### src/rtl/led_pwm_driver_if.sv
// rtl/led_pwm_driver_if.sv - peripheral register bus shared with the LED bit peripheral
interface led_pwm_driver_if;
    logic [3:0]  address;
    logic        write_en;
    logic        read_en;
    logic [31:0] data_in;
    logic [31:0] data_out;

    modport master (
        output address,
        output write_en,
        output read_en,
        output data_in,
        input  data_out
    );

    modport slave (
        input  address,
        input  write_en,
        input  read_en,
        input  data_in,
        output data_out
    );
endinterface

### src/rtl/led_pwm_driver.sv
// rtl/led_pwm_driver.sv - LED pin driver with PWM brightness, blinking and polarity inversion
module led_pwm_driver #(
    parameter int PRESC_W = 16,
    parameter int BLINK_W = 16
) (
    input  logic              clk,
    input  logic              rst_n,
    led_pwm_driver_if.slave   bus,
    input  logic              led_req,
    output logic              led_pin
);
    typedef enum logic {IDLE, RUN} state_t;

    state_t               state, state_nxt;
    logic [2:0]           ctrl_r;
    logic [7:0]           duty_r;
    logic [PRESC_W-1:0]   presc_r;
    logic [BLINK_W-1:0]   blink_r;
    logic [PRESC_W-1:0]   presc_cnt;
    logic [7:0]           pwm_cnt;
    logic [BLINK_W-1:0]   blink_cnt;
    logic                 phase;

    logic enable, blink_en, invert;
    logic running, tick, period_end, pwm_on, raw;

    assign enable   = ctrl_r[0];
    assign blink_en = ctrl_r[1];
    assign invert   = ctrl_r[2];
    assign running  = (state == RUN);

    // >= rather than == so shrinking PRESC below the live count ticks at once
    assign tick       = running && (presc_cnt >= presc_r);
    assign period_end = tick && (pwm_cnt == 8'hFF);
    assign pwm_on     = (duty_r == 8'hFF) ? 1'b1 : (pwm_cnt < duty_r);
    assign raw        = running && pwm_on && (!blink_en || phase);

    // Configuration registers; upper data bits are simply dropped
    always_ff @(posedge clk or negedge rst_n) begin
        if (!rst_n) begin
            ctrl_r  <= 3'b001;
            duty_r  <= 8'hFF;
            presc_r <= '0;
            blink_r <= '0;
        end else if (bus.write_en) begin
            case (bus.address)
                4'h1: ctrl_r  <= bus.data_in[2:0];
                4'h2: duty_r  <= bus.data_in[7:0];
                4'h3: presc_r <= bus.data_in[PRESC_W-1:0];
                4'h4: blink_r <= bus.data_in[BLINK_W-1:0];
                default: ;
            endcase
        end
    end

    // Combinational read mux; reflects pre-write contents on a same-cycle write
    always_comb begin
        bus.data_out = 32'h0;
        if (bus.read_en) begin
            case (bus.address)
                4'h1: bus.data_out = 32'(ctrl_r);
                4'h2: bus.data_out = 32'(duty_r);
                4'h3: bus.data_out = 32'(presc_r);
                4'h4: bus.data_out = 32'(blink_r);
                // phase is only meaningful while running, so it reads 0 when idle
                4'h5: bus.data_out = {29'h0, running, phase & running, led_pin};
                default: bus.data_out = 32'h0;
            endcase
        end
    end

    // State register
    always_ff @(posedge clk or negedge rst_n) begin
        if (!rst_n) state <= IDLE;
        else        state <= state_nxt;
    end

    // Next-state: run only while enabled and requested
    always_comb begin
        state_nxt = state;
        case (state)
            IDLE: if (enable && led_req)    state_nxt = RUN;
            RUN:  if (!enable || !led_req)  state_nxt = IDLE;
            default: state_nxt = IDLE;
        endcase
    end

    // Prescaler, PWM and blink counters; idle holds them so each run starts fresh and lit
    always_ff @(posedge clk or negedge rst_n) begin
        if (!rst_n) begin
            presc_cnt <= '0;
            pwm_cnt   <= '0;
            blink_cnt <= '0;
            phase     <= 1'b1;
        end else if (!running) begin
            presc_cnt <= '0;
            pwm_cnt   <= '0;
            blink_cnt <= '0;
            phase     <= 1'b1;
        end else begin
            presc_cnt <= tick ? '0 : presc_cnt + 1'b1;
            if (tick)
                pwm_cnt <= pwm_cnt + 8'd1;
            if (period_end) begin
                if (blink_cnt >= blink_r) begin
                    phase     <= ~phase;
                    blink_cnt <= '0;
                end else begin
                    blink_cnt <= blink_cnt + 1'b1;
                end
            end
        end
    end

    // Registered pin drive with polarity inversion
    always_ff @(posedge clk or negedge rst_n) begin
        if (!rst_n) led_pin <= 1'b0;
        else        led_pin <= raw ^ invert;
    end
endmodule

### src/flat_wrapper.sv
// flat-port wrapper written by rule: the top's interface ports become plain ports
module led_pwm_driver_flat 
#(
    parameter int PRESC_W = 16,
    parameter int BLINK_W = 16
)
  (clk, rst_n, led_req, led_pin, bus_address, bus_write_en, bus_read_en, bus_data_in, bus_data_out);
  led_pwm_driver_if bus_i ();
  input  logic clk;
  input  logic rst_n;
  input  logic led_req;
  output logic led_pin;
  input wire logic [$bits(bus_i.address)-1:0] bus_address;
  input wire logic [$bits(bus_i.write_en)-1:0] bus_write_en;
  input wire logic [$bits(bus_i.read_en)-1:0] bus_read_en;
  input wire logic [$bits(bus_i.data_in)-1:0] bus_data_in;
  output wire logic [$bits(bus_i.data_out)-1:0] bus_data_out;
  assign bus_i.address = bus_address;
  assign bus_i.write_en = bus_write_en;
  assign bus_i.read_en = bus_read_en;
  assign bus_i.data_in = bus_data_in;
  assign bus_data_out = bus_i.data_out;
  led_pwm_driver #(.PRESC_W(PRESC_W), .BLINK_W(BLINK_W)) u_core (.clk(clk), .rst_n(rst_n), .bus(bus_i), .led_req(led_req), .led_pin(led_pin));
endmodule
### config.mk
export PLATFORM = asap7
export DESIGN_NAME = led_pwm_driver_flat
export DESIGN_NICKNAME = d
export VERILOG_FILES = /design/src/rtl/led_pwm_driver_if.sv /design/src/rtl/led_pwm_driver.sv /design/src/flat_wrapper.sv
export SDC_FILE = /design/constraint.sdc
export NUM_CORES = 1
export LEC_CHECK = 0
export ABC_AREA = 1
export BUFFER_PORTS_ARGS = -buffer_cell BUFx4_ASAP7_75t_R
export CAP_MARGIN = 25
export CORE_AREA = 1.2 1.2 21.5 16.7
export CORNER = BC
export CTS_BUF_LIST = BUFx8_ASAP7_75t_R
export CTS_CLUSTER_DIAMETER = 8
export DETAILED_ROUTE_END_ITERATION = 8
export DIE_AREA = 0 0 22.7 17.9
export SETUP_SLACK_MARGIN = 5.0
export SYNTH_ARGS = -nofsm -noshare
export SYNTH_HDL_FRONTEND = slang
export SYNTH_SLANG_ARGS = --single-unit
### constraint.sdc
# times in ps, capacitances in fF
create_clock -name clk -period 550 [get_ports clk]
set_input_delay 27.5 -clock clk [delete_from_list [all_inputs] [get_ports clk]]
set_output_delay 27.5 -clock clk [all_outputs]
set_load 2 [all_outputs]
After elaboration in Yosys (flattened, before gate mapping)

Index checks and enable logic that the tools add are counted.

Register bits: 86
Input port bits: 41
Output and inout port bits: 33
Word-level logic and storage cells: 61

Add/sub/neg operators: 3
Order comparisons: 3
Equal/unequal tests: 10
Mux-type cells: 16
Bitwise gates (word level): 4
Reduce and logical (&&, ||, !) cells: 15

Operator list:

| operator              | count |
|---|---|
| $mux 16               | 5 |
| $pmux 16 s5           | 1 |
| $add 16x1->16 const B | 2 |
| $ge 16x16->1          | 2 |
| $mux 32               | 1 |
| $eq 8x8->1 const B    | 2 |
| $mux 8                | 2 |
| $reduce_and 2->1      | 5 |
| $add 8x1->8 const B   | 1 |
| $eq 4x2->1 const B    | 2 |
| $eq 4x3->1 const B    | 2 |
| $lt 8x8->1            | 1 |
| $mux 1                | 6 |
| $ne 2x2->1 const B    | 3 |
| $logic_and 1x1->1     | 5 |
| $eq 4x1->1 const B    | 1 |
| $logic_not 1->1       | 3 |
| $logic_or 1x1->1      | 2 |
| $not 1->1             | 2 |
| $pmux 1 s2            | 1 |
| $and 1x1->1           | 1 |
| $xor 1x1->1           | 1 |

Longest topological paths before layout

Gate-level depths: netlist of run 1.

Depth after elaboration: 5
Gate-level depth with buffers: 11
Mapped depth without buffers: 10

Worst setup path before layout of run 1

Ideal clock, no wire load.

Path type: reg-to-reg
Start: register u_core.presc_cnt[4]
End: register u_core.presc_cnt[11]
Library setup time: 15.3 ps
Data arrival time: 201.1 ps
Required time: 534.7 ps
Path slack: 333.6 ps
Cell stages (with the launch flop): 11
Path buffers: 1
Cell sequence: DFFASRHQNx1 XOR2x2 NOR2x1 NAND2x2 INVx1 NAND2x1 AOI21x1 NOR2x1 BUFx3 OAI21x1 AOI21x1

Word-level cells in the longest chain between the ends: 4
Elaborated cells on any way between the ends: 5
Those cells by class: add/sub (1); order compare (1); mux (2); reduce/logical (1)

Ends and longest elaborated chain:

| item                   | RTL line              | text |
|---|---|---|
| from (decl)            | led_pwm_driver.sv:19  | `logic [PRESC_W-1:0] presc_cnt;` |
| from (signal assigned) | led_pwm_driver.sv:101 | `presc_cnt <= tick ? '0 : presc_cnt + 1'b1;` |
| $ge 16x16->1           | led_pwm_driver.sv:33  | `assign tick = running && (presc_cnt >= presc_r);` |
| $logic_and 1x1->1      | led_pwm_driver.sv:33  |  |
| $mux 16 (*)            | led_pwm_driver.sv:101 |  |
| $mux 16 (*)            | led_pwm_driver.sv:95  | `end else if (!running) begin` |

Mark *: on every way between the ends. The rest lies on a longest branch, timed or not.
A chain may end at the register's enable or synchronous reset.

Worst setup path in the final report of run 1

Start: register u_core.state (netlist: u_core.running)
End: register u_core.blink_cnt[13]

Word-level cells in the longest chain between the ends: 3
Elaborated cells on any way between the ends: 4
Those cells by class: eq/ne (1); mux (1); reduce/logical (2)

Ends and longest elaborated chain:

| item                        | RTL line              | text |
|---|---|---|
| from (decl)                 | led_pwm_driver.sv:14  | `state_t state, state_nxt;` |
| from (signal assigned)      | led_pwm_driver.sv:75  | `else state <= state_nxt;` |
| $logic_and 1x1->1           | led_pwm_driver.sv:33  |  |
| $logic_and 1x1->1           | led_pwm_driver.sv:34  | `assign period_end = tick && (pwm_cnt == 8'hFF);` |
| $ne 2x2->1 (no source line) | --                    |  |
| to (signal assigned)        | led_pwm_driver.sv:109 | `blink_cnt <= blink_cnt + 1'b1;` |
| to (decl)                   | led_pwm_driver.sv:21  | `logic [BLINK_W-1:0] blink_cnt;` |

Several ways; a longest one is shown, not always the timed one.

==> flow_summary_export.csv, run 1 <==
group,metric,value,unit
run_status,outcome,"finished clean",
global_route,grt_start_max_net_pins,87,
critical_path,worstPathArrival,341,ps
place,gpl.final_weighted_congestion,0.569,
layout,nNetsFinal,871,
critical_path,critical_path.n_buffers_inverters,2,
cts,post_cts_hold_buffer_count,1,
critical_path,critPathTopFamily,"compound AO/OA/AOI/OAI gates",
timing,timing_max_transition_violations_final,0,
timing,slew-limit-headroom,30.4,%
critical_path,timing.critical_path.cells,"INVx4 -> OA21x2 -> NAND2x1 -> AOI21x1 -> OAI21x1 -> OAI21x1 -> BUFx3 -> NAND2x1 -> OAI21x1",
synth,synth-seq-cells,86,
timing,period_share,56.9,%
global_route,number_of_global_route_vias_before_repair,5566,
timing,skew,3.47,ps
critical_path,timing.reg2reg.worst_path_depth,9,
timing,grt_setup_unrepaired,"no",
timing,tns,0,ps
pwr,report.power.total,665,µW
synth,syn_area,91.2,µm²
place,dpl.hpwl,1450,µm
floorplanning,die_area,406,µm²
floorplanning,floorplan.initialDensity,29.8,%
critical_path,critical_path_cell_count,9,
drt,detail_route.vias_per_cell,6.59,
cts,tritoncts,"built",
timing,worstMarginPinSlew,223,ps
critical_path,critical_path_top_delay_cell,"DFFASRHQNx1_ASAP7_75t_R",
layout,flow.area_growth_from_synthesis,11.7,%
synth,ys_dominant_reg_cell,"DFFASRHQNx1_ASAP7_75t_R",
critical_path,cp_common_cell,"OAI21x1_ASAP7_75t_R",
drt,route.m4.wl,187,µm
pwr,power.share.combinational,33.7,%
critical_path,path_class,"reg -> reg",
floorplanning,placeableCoreArea,306,µm²
global_route,grt-ovfl-total,0,
floorplanning,die_w,22.7,µm
critical_path,critPathRequiredTime,578,ps
timing,report.final.hold_viol_count,0,
cts,numCtsBuffers,9,
synth,synth_cells,718,
drt,route.vias.total,6237,
synth,synthesis.area_per_instance,0.127,µm²
cts,worstSkewPairLatency,43,ps
pwr,sw_frac_of_total,39.2,%
global_route,groute.usage.overall,5.78,%
timing,timing.final.setup_violations,0,
job,max-cap-violations,0,
cts,root_driver,"BUFx8_ASAP7_75t_R",
drt,drt.antenna.violating_nets,0,
drt,route.detailed.drc,0,
place,place.port_buffers,41,
timing,period_minus_slack,313,ps
cts,cts.sink_count,86,
pwr,netSwitchingPower,261,µW
drt,detail_routed_net_length_per_standard_cell,2.01,µm
cts,cts.htree.levels,3,
drt,drtIter0Drc,158,
cts,post_cts_resize_count,0,
layout,drive_gt1_share,17.5,%
synth,number_of_distinct_library_cells_after_synthesis,40,
drt,drt-total-wl,1910,µm
synth,synth_seq_area_share,35.7,%
critical_path,critical-path-max-stage-delay,67,ps
pwr,seq_power_share,39.1,%
drt,detail_route.wirelength.m2,873,µm
floorplanning,rows,56,
pwr,pwr_density_cell,6530,nW/µm²
min_path,worst_hold_path_type,"in -> reg",
synth,asyncSetResetFlopFracSynth,100,%
drt,tritonroute_pass_1_iters,4,
pwr,power.internal,405,µW
layout,count_of_inserted_antenna_diode_cells,0,
cts,cts.reportedPaths.clkPinSlew,14,ps
floorplanning,chipHeight,17.9,µm
critical_path,critical_path.endpoint_type,"flip-flop",
floorplanning,count_of_pins_on_the_block_boundary,74,
pwr,p_clk_share,27.2,%
global_route,grt_first_pass_wirelength,2950,µm
synth,synth_warnings,1,
min_path,holdPathStages,2,
critical_path,critical_path_peak_fanout,17,
cts,cts-root-to-sink-buffers,2,
cts,cts_setup_buffers,0,
pwr,ir_worst_vdd,0.00229,V
drt,m3RoutedLength,789,µm
critical_path,startpoint_type,"flip-flop",
pwr,cellLeakagePower,51.7,nW
timing,fmax,3190,MHz
metrics by stage:
stage                     instance area, µm²  worst slack (ps)  hold WS [ps]  util (%)  std cells
final                                    102               237          3.62      33.3        947
after floorplan                         95.6               334          1.71         -        818
after detailed placement                99.6               243          43.1      32.5        930
after global placement                  99.6               244          43.5      32.5        930
after global routing                     102               225          1.75      33.3        947
after CTS                                102               240          2.27      33.3        947
cells by family after synthesis:
family / Yosys count / synth area share, %
buf+inv: 154 / 9.34
other cells: 2 / 0.0959
simple gates: 274 / 28.1
compound gates: 155 / 18.5
fa+ha+maj: 6 / 0.863
flops: 86 / 35.7
xor+xnor: 41 / 7.30
metal layers:
| metal | GRT usage [%] | part of all wire, % | vias up |
|---|---|---|---|
| M3 | 9.56 | 41 | 318 |
| M6 | 0.534 | 1.0 | 0 |
| M1 | - | - | 2373 |
| M2 | 15.3 | 46 | 3498 |
| M5 | 1.06 | 2.0 | 5 |
| M7 | 0 | 0 | - |
| M4 | 2.37 | 9.8 | 43 |
flip-flops by register name, indices dropped and copies added (netlist names):
| signal | cells |
|---|---|
| u_core.presc_r | 16 |
| u_core.presc_cnt | 16 |
| u_core.blink_r | 16 |
| u_core.led_pin | 1 |
| u_core.phase | 1 |
| u_core.pwm_cnt | 8 |
| u_core.ctrl_r | 3 |
| u_core.blink_cnt | 16 |
| u_core.running | 1 |
| u_core.duty_r | 8 |
area by class of cell:
type | count | area, µm²
fillers | 1508 | 204
multi-input cells | 476 | 50.0
flip-flops and latches | 86 | 32.6
inverters | 112 | 5.00
tie cells | 102 | 4.46
repair buffers | 43 | 4.34
well taps | 112 | 3.27
clock buffers | 11 | 1.92
clock inverters | 5 | 0.306
power by group through the flow:
| stage | sequential, mW | combinational [mW] | clock, mW |
|---|---|---|---|
| 6_report | 0.260 | 0.224 | 0.181 |
| 2_1_floorplan | 0.252 | 0.207 | 0 |
| 3_5_place_dp | 0.264 | 0.224 | 0 |
| 5_1_grt | 0.263 | 0.236 | 0.190 |
| 3_3_place_gp | 0.264 | 0.223 | 0 |
| 4_1_cts | 0.260 | 0.225 | 0.183 |
layout by cell type, fill, tap and decap left out, types with 24 or more instances in the layout:
cell / instances
INVx1_ASAP7_75t_R: 109
NAND2x1_ASAP7_75t_R: 99
NOR2x1_ASAP7_75t_R: 94
DFFASRHQNx1_ASAP7_75t_R: 86
TIEHIx1_ASAP7_75t_R: 86
AO21x1_ASAP7_75t_R: 53
BUFx4_ASAP7_75t_R: 41
OAI21x1_ASAP7_75t_R: 33
AOI21x1_ASAP7_75t_R: 32
AND3x1_ASAP7_75t_R: 28
XOR2x2_ASAP7_75t_R: 28
AND2x2_ASAP7_75t_R: 24
cell usage after synthesis (all sizes together), types with 9 or more instances:
| cell type | count | area share (%) |
|---|---|---|
| INV | 112 | 5.5 |
| NOR2 | 98 | 9.7 |
| DFFASRHQN | 86 | 36 |
| AND3 | 28 | 2.7 |
| XOR2 | 31 | 5.5 |
| NAND2 | 102 | 10 |
| AOI21 | 32 | 4.1 |
| AND2 | 24 | 2.3 |
| AO21 | 53 | 5.1 |
| BUF | 42 | 3.9 |
| AO32 | 14 | 1.8 |
| OAI21 | 33 | 4.2 |
| XNOR2 | 10 | 1.8 |
| NAND3 | 9 | 1.7 |
worst register-to-register path: stages, from the launching register on:
cell and delay (ps):
DFFASRHQNx1_ASAP7_75t_R 67, INVx4_ASAP7_75t_R 30, OA21x2_ASAP7_75t_R 21, NAND2x1_ASAP7_75t_R 7, AOI21x1_ASAP7_75t_R 14, OAI21x1_ASAP7_75t_R 18
OAI21x1_ASAP7_75t_R 63, BUFx3_ASAP7_75t_R 51, NAND2x1_ASAP7_75t_R 19, OAI21x1_ASAP7_75t_R 7
worst paths after layout:
kind / start / end / slack [ps]
max: u_core.running / u_core.blink_cnt[13] / 237
min: bus_data_in[1] / u_core.presc_r[1] / 4
max reg2reg: u_core.running / u_core.blink_cnt[13] / 237
min reg2reg: u_core.pwm_cnt[4] / u_core.pwm_cnt[4] / 44
max in group asynchronous: rst_n / u_core.phase / 460
min in group asynchronous: rst_n / u_core.presc_r[1] / 8
No activity file was read; power rests on OpenSTA's default activity.
==> run 2, diff against run 1 <==
==> constraint.sdc (replaced) <==
# times in ps, capacitances in fF
create_clock -name clk -period 265 [get_ports clk]
set_input_delay 13.25 -clock clk [delete_from_list [all_inputs] [get_ports clk]]
set_output_delay 13.25 -clock clk [all_outputs]
set_load 2 [all_outputs]
==> flow_summary_export.csv, run 2 (synthesized netlist as in run 1, its figures left out) <==
group,metric,value,unit
run_status,outcome,"finished clean",
timing,fin_ws,25.1,ps
floorplanning,chipHeight,17.9,µm
layout,nNetsFinal,913,
critical_path,regToRegSetupSlack,26,ps
cts,worstSkewPairLatency,44,ps
layout,count_of_inserted_antenna_diode_cells,0,
drt,detail_routed_net_length_per_standard_cell,1.97,µm
cts,cts_setup_buffers,0,
place,dpl.hpwl,1500,µm
timing,timing_max_transition_violations_final,0,
critical_path,worstSetupEndpoint,"bus_data_out[2]",
layout,layout_common_cells,"108 x INVx1_ASAP7_75t_R, 99 x NAND2x1_ASAP7_75t_R, 94 x NOR2x1_ASAP7_75t_R, 86 x DFFASRHQNx1_ASAP7_75t_R, 86 x TIEHIx1_ASAP7_75t_R",
critical_path,cp-startpoint,"u_core.running",
global_route,grt_start_max_net_pins,76,
floorplanning,count_of_pins_on_the_block_boundary,74,
place,place.port_buffers,41,
timing,report.final.hold_viol_count,0,
place,gpl.final_weighted_congestion,0.570,
critical_path,r2r_endpoint,"u_core.phase",
cts,post_cts_resize_count,0,
timing,timing.final.setup_violations,0,
timing,grt_setup_unrepaired,"no",
critical_path,path_class,"reg -> out",
timing,worstMarginPinSlew,184,ps
cts,numCtsBuffers,9,
critical_path,critPathRequiredTime,252,ps
global_route,groute.usage.overall,5.99,%
cts,root_driver,"BUFx8_ASAP7_75t_R",
pwr,cellLeakagePower,54.6,nW
job,max-cap-violations,0,
drt,route.vias.total,6412,
global_route,grt-ovfl-total,0,
critical_path,worstPathArrival,227,ps
drt,drtIter0Drc,192,
drt,tritonroute_pass_1_iters,4,
layout,drive_gt1_share,21.6,%
pwr,ir_worst_vdd,0.00388,V
timing,tns,0,ps
layout,leading_cell_type_in_the_layout_fill_and_taps_excluded,"INVx1_ASAP7_75t_R",
floorplanning,die_w,22.7,µm
cts,cts.htree.levels,3,
min_path,worst_hold_path_type,"in -> reg",
timing,fmax,4170,MHz
timing,period_share,90.5,%
cts,cts.sink_count,86,
floorplanning,die_area,406,µm²
timing,slew-limit-headroom,42.4,%
critical_path,worstReg2RegStart,"u_core.pwm_cnt[0]",
layout,flow.area_growth_from_synthesis,15.6,%
global_route,grt_first_pass_wirelength,3050,µm
critical_path,timing.reg2reg.worst_path_depth,9,
cts,cts-root-to-sink-buffers,2,
drt,drt-total-wl,1950,µm
critical_path,startpoint_type,"flip-flop",
timing,skew,3.71,ps
global_route,number_of_global_route_vias_before_repair,5715,
pwr,pwr_density_cell,13400,nW/µm²
critical_path,critical_path_peak_fanout,8,
place,pre_cts_ws,28.8,ps
timing,period_minus_slack,240,ps
floorplanning,rows,56,
cts,tritoncts,"built",
floorplanning,placeableCoreArea,306,µm²
cts,cts.reportedPaths.clkPinSlew,17,ps
drt,route.detailed.drc,0,
floorplanning,floorplan.initialDensity,29.8,%
critical_path,critical_path.endpoint_type,"output port",
drt,detail_route.vias_per_cell,6.48,
drt,drt.antenna.violating_nets,0,
## run 2: how the worst min path moves through the flow
stage | from | endpoint | depth (start not counted)
floorplan | rst_n | u_core.ctrl_r[0] | 0
finish | bus_data_in[1] | u_core.duty_r[1] | 3
detailed placement | led_req | u_core.running | 2
global route | bus_data_in[9] | u_core.presc_r[9] | 3
global placement | led_req | u_core.running | 2
CTS | bus_data_in[14] | u_core.presc_r[14] | 3
## run 2: report_power, final
part / total, mW / internal (mW) / switching [mW]
Clock: 0.387 / 0.209 / 0.178
Sequential: 0.530 / 0.442 / 0.0886
Combinational: 0.499 / 0.222 / 0.277
## run 2: cell type report
| type | count | area [µm²] |
|---|---|---|
| clock buffer | 12 | 2.10 |
| tie | 102 | 4.46 |
| fill | 1526 | 201 |
| tap | 112 | 3.27 |
| clock inverter | 4 | 0.248 |
| timing repair buffer | 85 | 7.74 |
| inverter | 112 | 5.00 |
| sequential | 86 | 32.6 |
| multi-input combinational | 476 | 50.0 |
## run 2: routing by layer
| layer | part of all wire (%) | GRT usage [%] | wire (µm) | vias up |
|---|---|---|---|---|
| M1 | - | - | - | 2460 |
| M2 | 46 | 16.2 | 895 | 3579 |
| M7 | 0 | 0 | 0 | - |
| M3 | 42 | 9.93 | 826 | 332 |
| M5 | 2.1 | 1.31 | 41 | 0 |
| M4 | 9.4 | 2.13 | 182 | 41 |
| M6 | 0 | 0 | 0 | 0 |
## run 2: through the flow
step           power [mW]  hold slack (ps)  cells  area (µm²)  utilization, %
6_report             1.42            0.988    989         105            34.4
2_1_floorplan       0.951            -12.5    818        95.6               -
5_1_grt              1.47            0.855    989         105            34.4
3_3_place_gp         1.03             32.4    945         101            33.0
3_5_place_dp         1.03             32.3    945         101            33.0
4_1_cts              1.43           0.0706    987         105            34.4
## run 2: worst max-delay path, stage by stage (launching register included)
cell	delay, ps
DFFASRHQNx1_ASAP7_75t_R	61
INVx4_ASAP7_75t_R	10
BUFx3_ASAP7_75t_R	21
AND5x1_ASAP7_75t_R	32
AO221x1_ASAP7_75t_R	17
OA21x2_ASAP7_75t_R	17
BUFx4_ASAP7_75t_R	19
## run 2: timing repair
| item | CTS | global route |
|---|---|---|
| setup endpoints to repair | 0 | 0 |
| hold buffers | 26 | 2 |
| hold endpoints to repair | 36 | 9 |
